===== src/rtl/mem_arbiter.sv =====
// Arbitrates fetch and load/store ports onto one single-port memory, with an in-order ID queue
// routing read responses back. Define ARB_RR_EN for round-robin instead of data-priority+starve.
module mem_arbiter #(
    parameter int unsigned AW           = 32,
    parameter int unsigned DW           = 32,
    parameter int unsigned MAX_OUT      = 2,
    parameter int unsigned STARVE_LIMIT = 4
) (
    input  logic          clk,
    input  logic          reset,
    input  logic          if_req,
    input  logic [AW-1:0] if_addr,
    output logic          if_gnt,
    output logic          if_rvalid,
    input  logic          d_req,
    input  logic          d_we,
    input  logic [AW-1:0] d_addr,
    input  logic [DW-1:0] d_wdata,
    output logic          d_gnt,
    output logic          d_rvalid,
    output logic [DW-1:0] rdata,
    output logic          mem_req,
    output logic          mem_we,
    output logic [AW-1:0] mem_addr,
    output logic [DW-1:0] mem_wdata,
    input  logic          mem_gnt,
    input  logic          mem_rvalid,
    input  logic [DW-1:0] mem_rdata,
    output logic          err
);
    localparam int unsigned PW = (MAX_OUT > 1) ? $clog2(MAX_OUT) : 1;
    localparam int unsigned CW = $clog2(MAX_OUT + 1);
    localparam logic [PW-1:0] ptr_max = PW'(MAX_OUT - 1);
    localparam logic [CW-1:0] count_full = CW'(MAX_OUT);

    logic [MAX_OUT-1:0] id_q;
    logic [PW-1:0]      rd_ptr_q, wr_ptr_q;
    logic [CW-1:0]      count_q;
    logic               err_q;
    logic               blocked, fetch_pri, sel_if, sel_d;
    logic               push, pop, head;

`ifdef ARB_RR_EN
    logic last_q;  // 1 = data won last grant
`else
    localparam int unsigned SW = $clog2(STARVE_LIMIT + 1);
    localparam logic [SW-1:0] starve_max = SW'(STARVE_LIMIT);
    logic [SW-1:0] starve_q;
`endif

    always_comb begin
        blocked = (count_q == count_full);
`ifdef ARB_RR_EN
        fetch_pri = last_q;
`else
        fetch_pri = (starve_q >= starve_max);
`endif
        sel_if = !blocked && if_req && (!d_req || fetch_pri);
        sel_d  = !blocked && d_req && !sel_if;

        mem_req   = sel_if | sel_d;
        mem_we    = sel_d & d_we;
        mem_addr  = sel_if ? if_addr : (sel_d ? d_addr : '0);
        mem_wdata = sel_d ? d_wdata : '0;
        if_gnt    = sel_if & mem_gnt;
        d_gnt     = sel_d & mem_gnt;

        head      = id_q[rd_ptr_q];
        pop       = mem_rvalid && (count_q != '0);
        if_rvalid = pop & ~head;
        d_rvalid  = pop & head;
        rdata     = mem_rdata;
        push      = if_gnt | (d_gnt & ~d_we);
        err       = err_q;
    end

    always_ff @(posedge clk or negedge reset) begin
        if (!reset) begin
            id_q     <= '0;
            rd_ptr_q <= '0;
            wr_ptr_q <= '0;
            count_q  <= '0;
            err_q    <= 1'b0;
`ifdef ARB_RR_EN
            last_q   <= 1'b1;
`else
            starve_q <= '0;
`endif
        end else begin
            if (push) begin
                id_q[wr_ptr_q] <= d_gnt;
                wr_ptr_q       <= (wr_ptr_q == ptr_max) ? '0 : wr_ptr_q + PW'(1);
            end
            if (pop) begin
                rd_ptr_q <= (rd_ptr_q == ptr_max) ? '0 : rd_ptr_q + PW'(1);
            end
            if (push && !pop) begin
                count_q <= count_q + CW'(1);
            end else if (pop && !push) begin
                count_q <= count_q - CW'(1);
            end
            if (mem_rvalid && count_q == '0) begin
                err_q <= 1'b1;
            end
`ifdef ARB_RR_EN
            if (if_gnt || d_gnt) begin
                last_q <= d_gnt;
            end
`else
            if (if_req && !if_gnt) begin
                starve_q <= (starve_q == starve_max) ? starve_q : starve_q + SW'(1);
            end else begin
                starve_q <= '0;
            end
`endif
        end
    end
endmodule

===== config.mk =====
export PLATFORM = ihp-sg13g2
export DESIGN_NAME = mem_arbiter
export DESIGN_NICKNAME = d
export VERILOG_FILES = /design/src/rtl/mem_arbiter.sv
export SDC_FILE = /design/constraint.sdc
export NUM_CORES = 1
export LEC_CHECK = 0
export ABC_CLOCK_PERIOD_IN_PS = 900
export BUFFER_PORTS_ARGS = -buffer_cell sg13g2_buf_2
export CAP_MARGIN = 30
export CORE_ASPECT_RATIO = 2
export CORE_MARGIN = 22
export CORE_UTILIZATION = 29
export DETAILED_ROUTE_END_ITERATION = 8
export PLACE_DENSITY = 0.79
export SLEW_MARGIN = 20
export SYNTH_ARGS = -nofsm -noshare
export SYNTH_HDL_FRONTEND = slang
export SYNTH_SLANG_ARGS = --single-unit

===== constraint.sdc =====
create_clock -name clk -period 0.9 [get_ports clk]
set_input_delay 0.09 -clock clk [delete_from_list [all_inputs] [get_ports clk]]
set_output_delay 0.09 -clock clk [all_outputs]
set_load 0.01 [all_outputs]

==> results of run 1 <==
==> Yosys cell counts (all sizes together) <==
cell,number
o21ai,41
and2,37
xor2,1
a21oi,1
dfrbpq,10
nor3,1
and3,1
nand2,36
nor2b,4
nand3,4
nand2b,3
inv,36
nand4,1
a22oi,1
nor2,5
buf,44
xnor2,3
a21o,2
mux2,2
==> sequential cells by signal, summed over array words and instances, names as in the netlist <==
| signal | cells |
|---|---|
| err | 1 |
| wr_ptr_q | 1 |
| count_q | 2 |
| rd_ptr_q | 1 |
| starve_q | 3 |
| id_q | 2 |
==> logic make-up after synthesis <==
| group | synth area share (%) |
|---|---|
| xor gates and xnor gates | 2.433 |
| muxes | 1.521 |
| AOI/OAI and AO/OA | 17.49 |
| DFF | 20.53 |
| and+or+nand+nor | 32.32 |
| buffers and inverters | 25.70 |
==> where the power goes <==
| part | internal (W) | switching (W) | total, W |
|---|---|---|---|
| clock network | 0.000122 | 0.0000865 | 0.000209 |
| logic | 0.00102 | 0.000760 | 0.00178 |
| registers | 0.000783 | 0.0000555 | 0.000838 |
==> what timing repair did <==
item                       4_1_cts  5_1_grt
setup buffers                   11        5
cloned                           0        0
pin swaps                       43        7
setup endpoints to repair       71       79
resized for setup               22        2
==> how the worst max path moves through the flow <==
stage / depth (start not counted) / end / start / slack (ns)
after floorplan: 6 / id_q[0] / count_q[0] / 0.01
after global placement: 7 / mem_addr[18] / count_q[0] / -0.04
after detailed placement: 7 / mem_addr[0] / count_q[0] / -0.05
after CTS: 7 / mem_addr[0] / count_q[0] / -0.23
after global routing: 7 / mem_addr[2] / count_q[0] / -0.30
final: 7 / mem_addr[23] / count_q[0] / -0.22
==> final cells by class <==
class                           instances  share of cell area [%]
Clock buffer                            3                  0.9917
Inverter                               36                   4.463
Multi-Input combinational cell        143                   29.63
Timing Repair Buffer                  218                   53.76
Sequential cell                        10                   11.16
==> cells in the final DEF (no fill, tap or decap) <==
cell type / n
a21o_1: 2
a21oi_1: 1
a22oi_1: 1
and2_1: 37
and3_2: 1
buf_1: 20
buf_16: 8
buf_2: 178
buf_4: 8
buf_8: 7
dfrbpq_1: 10
inv_1: 36
mux2_1: 2
nand2_1: 33
nand2_2: 3
nand2b_1: 2
nand2b_2: 1
nand3_1: 4
nand4_1: 1
nor2_1: 5
nor2b_1: 4
nor3_2: 1
o21ai_1: 41
xnor2_1: 3
xor2_1: 1
==> metrics by stage <==
stage               util (%)  hold slack [ns]  setup TNS, ns  total power, W  cell area (um2)
CTS                    54.48           0.1567         -11.99        0.002798             4338
finish                 55.14           0.1595         -12.09        0.002831             4391
global route           55.14           0.1587         -17.28        0.002990             4391
detailed placement     49.97           0.1800         -1.687        0.002370             3979
global placement       49.97           0.1800        -0.9016        0.002338             3979
floorplan                  -           0.1870              0        0.001631             2386
==> layer usage <==
metal / wire, um / track usage, % / vias up
Metal2: 6198 / 20.22 / 853
Metal1: - / - / 1043
Metal5: 0 / 0 / -
Metal3: 3944 / 9.739 / 48
Metal4: 296 / 0.3764 / 0
==> worst max-delay path: stages (launching register included) <==
cell	delay [ns]
dfrbpq_1	0.18
nand2b_2	0.08
buf_2	0.07
nand3_1	0.12
buf_8	0.13
buf_4	0.08
o21ai_1	0.09
buf_2	0.11
==> flow_summary.yaml, run 1 <==
status:
  violations: "setup timing"
  outcome: "complete, but fails checks"
worst_setup_path:
  r2r-start: "count_q[0]"
  critPathMaxFanout: 7
  cp.required_ns: 0.81
  critPathKind: "reg -> out"
  r2r-end: "id_q[0]"
  worst_setup_path_end_kind: "primary output"
  crit_arrival_ns: 1.03
  reg2reg_setup_slack_ns: -0.20
  critPathLaunchType: "register"
  r2r_cells: 9
clocking:
  root_buffer: "buf_4"
  clkTransAtPathRegs_ns: 0.04
  cts_sinks: 10
  insertion_delay_ns: 0.16
  cts_made_buffers: 3
  htreeDepth: 1
  clock_path_buffers: 2
  hold_buffers: 0
  cts_tree: "built"
global_routing:
  grt_use_total_pct: 7.153
  grt_pass1_vias: 1802
  grt_max_degree: 9
  grt_first_pass_wirelength_um: 14130
  gr-total-overflow: 0
  antenna_found_initial: 0
sta:
  hold_violations: 0
  rsz0062_at_grt: "true"
  finalCriticalPeriod_ns: 1.116
  drv_fanout: 0
  slew_headroom_pct: 93.63
  setup_violations: 76
  fin_crit_sh_pct: 123.9
  worstMarginPinSlew_ns: 0.1598
  fin_skew_ns: 0.0006237
  maxSlewViolCount: 0
  worst_slack_ns: -0.2155
  fmax_mhz: 896.5
logic_synthesis:
  yosys.cell_types.count: 23
  synth_nets: 368
  ys_seq_elements: 10
  syn_area_per_cell_um2: 10.24
  yosys_warnings: 1
  syn_area_um2: 2386
  synth_top_area_share_pct: 20.53
  synth_top_cell_by_area: "dfrbpq_1"
  ys_seq_area_share_pct: 20.53
  synthCells: 233
  netlist_top_cells_area: "dfrbpq_1 21%, o21ai_1 16%, and2_1 14%"
final_layout:
  regArea_um2: 489.9
  nFillCells: 491
  layout-drive-gt1-share_pct: 50.49
  nets: 547
  areaGrowthSynthToFinish_pct: 84.03
  diodes: 0
  layoutNonFillerInstCount: 410
  multiInputGateArea_um2: 1301
route:
  remaining_drc_errors: 0
  wl_um: 10440
  via_per_inst: 4.741
  firstDrtPassIters: 4
  drtIter0Drc: 79
  ant_nets: 0
  num_vias: 1944
  drt-wirelength-per-cell_um: 25.46
place:
  place_hpwl_um: 9268
  place_congestion: 0.6189
  place_inst: 392
  place_ws_ns: -0.05198
  portBuffers: 173
floorplan:
  ios: 238
  chipWidth_um: 108.1
  core_um2: 7963
  core.rowCount: 33
  tap_cells: 0
  die_height_um: 172.3
  initial_core_util_pct: 29.96
  dieArea_um2: 18630
pwr:
  ir_worst_vdd_mv: 6.380
  power_leakage_nw: 259.1
  cellPowerDensity_nw_per_um2: 644.7
worst_hold_path:
  hp-class: "in -> async"
run:
  cap_violations: 0
Power figures use the tool's default switching activity.
==> run 2, diff against run 1 <==
- ABC_AREA: unset -> 1
- BUFFER_PORTS_ARGS: -buffer_cell sg13g2_buf_2 -> -buffer_cell sg13g2_buf_1
- CORE_UTILIZATION: 29 -> 28
- CTS_CLUSTER_DIAMETER: unset -> 150
==> run 2 against run 1 <==
  * The run still ends with setup timing unresolved
  * Via count shrank 0.46%
  * Synthesized cell count grew 0.43%
  * Power shrank 6.5%
  * Final cell count grew 2.9%
  * Count of clock-buffer cells in the layout grew 1
  * Largest cell class unchanged
  * First-iteration DRC count grew 22%
==> flow_summary.yaml, run 2 <==
logic_synthesis:
  synth_common_cells: "45 x inv_1, 43 x nand2_1, 41 x buf_1"
  syn_area_um2: 2235
  netlist_top_cells_area: "dfrbpq_1 22%, o21ai_1 14%, nand2_1 14%"
  synth_most_common_cell: "inv_1"
  ys_seq_area_share_pct: 21.92
  syn_area_per_cell_um2: 9.553
  synth_nets: 369
  ys_seq_elements: 10
  synth_top_flop_cell: "dfrbpq_1"
  synthCells: 234
  synth_top_area_share_pct: 21.92
  yosys.cell_types.count: 19
  synth_top_cell_by_area: "dfrbpq_1"
  yosys_warnings: 1
pwr:
  cellPowerDensity_nw_per_um2: 613.4
  power_leakage_nw: 250.6
  ir_worst_vdd_mv: 13.03
  p_total_w: 0.002647
clocking:
  cts_sinks: 10
  cts_tree: "built"
  cts_made_buffers: 3
  root_buffer: "buf_4"
  clkTransAtPathRegs_ns: 0.04
  insertion_delay_ns: 0.17
  clock_path_buffers: 2
  htreeDepth: 1
  hold_buffers: 0
route:
  remaining_drc_errors: 0
  num_vias: 1935
  firstDrtPassIters: 4
  drt-wirelength-per-cell_um: 24.68
  via_per_inst: 4.585
  drtIter0Drc: 96
  wl_um: 10410
  ant_nets: 0
status:
  outcome: "complete, but fails checks"
  violations: "setup timing"
floorplan:
  tap_cells: 0
  ios: 238
  initial_core_util_pct: 28.50
  core_um2: 7844
  die_height_um: 170.4
  core.rowCount: 33
  dieArea_um2: 18260
  chipWidth_um: 107.2
worst_setup_path:
  cp.required_ns: 0.81
  critPathMaxFanout: 6
  critPathLaunchType: "register"
  worst_setup_path_end_kind: "primary output"
  crit_arrival_ns: 1.03
  crit_path_start: "count_q[0]"
  critPathKind: "reg -> out"
  r2r-start: "count_q[0]"
sta:
  fmax_mhz: 894.8
  drv_fanout: 0
  rsz0062_at_grt: "true"
  worst_slack_ns: -0.2175
  fin_crit_sh_pct: 124.2
  maxSlewViolCount: 0
  setup_violations: 77
  fin_skew_ns: 0.001045
  whs_ns: 0.1142
  hold_violations: 0
  slew_headroom_pct: 92.34
  finalCriticalPeriod_ns: 1.118
  worstMarginPinSlew_ns: 0.1921
global_routing:
  grt_pass1_vias: 1822
  grt_use_total_pct: 7.462
  metal4_usage_pct: 0.4563
  busiest_layer: "Metal2"
  metal3_usage_pct: 10.56
  gr-total-overflow: 0
  grtUsagemetal2_pct: 19.99
  antenna_found_initial: 0
  grt_first_pass_wirelength_um: 14040
  grt_max_degree: 9
run:
  cap_violations: 0
final_layout:
  final_common_cell: "buf_1"
  largest-register: "starve_q"
  nets: 558
  reg_top3: "starve_q (3), count_q (2), id_q (2)"
  areaGrowthSynthToFinish_pct: 93.02
  largest_reg_flops: 3
  diodes: 0
  final_cell_mix: "126 x buf_1, 77 x buf_2, 42 x inv_1"
  layout-drive-gt1-share_pct: 37.20
worst_hold_path:
  min_from: "mem_rvalid"
  hp-class: "in -> reg"
place:
  portBuffers: 173
  place_hpwl_um: 8918
  place_congestion: 0.6196
## run 2: changes by cell type after synthesis, sizes merged, moves of 2 or more
cell and delta:
and2 -36, nor2b +28, inv +10, nand2 +9
o21ai -6, buf -3, a21o -2, mux2 -2
nor2 +2
## run 2: final timing paths
check	endpoint	cells after the start	slack (ns)
max in group asynchronous	starve_q[2]	2	0.47
min reg2reg	err	1	0.29
max reg2reg	id_q[0]	11	-0.13
min	err	3	0.11
min in group asynchronous	id_q[0]	1	0.24
max	mem_wdata[18]	10	-0.22
## run 2: power breakdown
part | internal, W | switching [W]
clock network | 0.000135 | 0.000100
registers | 0.000792 | 0.0000608
logic | 0.000835 | 0.000723
## run 2: repair_timing
item / CTS / global route
resized for setup: 97 / 54
pin swaps: 6 / 8
setup buffers: 10 / 6
endpoints found under the setup margin: 77 / 78
## run 2: worst max-delay path, cell delays in order (launching register included)
cell and delay, ns:
dfrbpq_2 0.20, inv_4 0.03, nand2_2 0.03, nand2_2 0.05
nor2_2 0.08, buf_8 0.11, inv_4 0.04, buf_8 0.08
buf_8 0.08, nor2b_1 0.06, buf_2 0.10
## run 2: routing by layer
layer	share of wire, %	wire (um)
Metal4	2.3	239
Metal2	55	5748
Metal5	0	0
Metal3	43	4426
## run 2: logic make-up after synthesis
logic type / share of synthesized area, %
compound gates: 15.26
flops: 21.92
buf+inv: 24.59
xor+xnor: 3.247
simple gates: 34.98
## run 2: layout make-up
class | count | area (um2)
clock buffer | 4 | 50.80
sequential | 10 | 493.5
timing repair buffer | 225 | 2137
multi-input combinational | 137 | 1364
fill | 489 | 3529
inverter | 46 | 268.5
## run 2: metrics by stage
| stage | setup TNS, ns | cells | cell area [um2] | utilization [%] | worst slack (ns) |
|---|---|---|---|---|---|
| 6_report | -12.57 | 422 | 4315 | 55.01 | -0.2175 |
| 5_1_grt | -17.61 | 422 | 4315 | 55.01 | -0.2835 |
| 4_1_cts | -13.49 | 417 | 4015 | 51.19 | -0.2182 |
| 3_5_place_dp | -2.966 | 404 | 3609 | 46.01 | -0.1013 |
| 3_3_place_gp | -1.015 | 404 | 3609 | 46.01 | -0.05555 |
| 2_1_floorplan | -0.04430 | 234 | 2252 | - | -0.04430 |
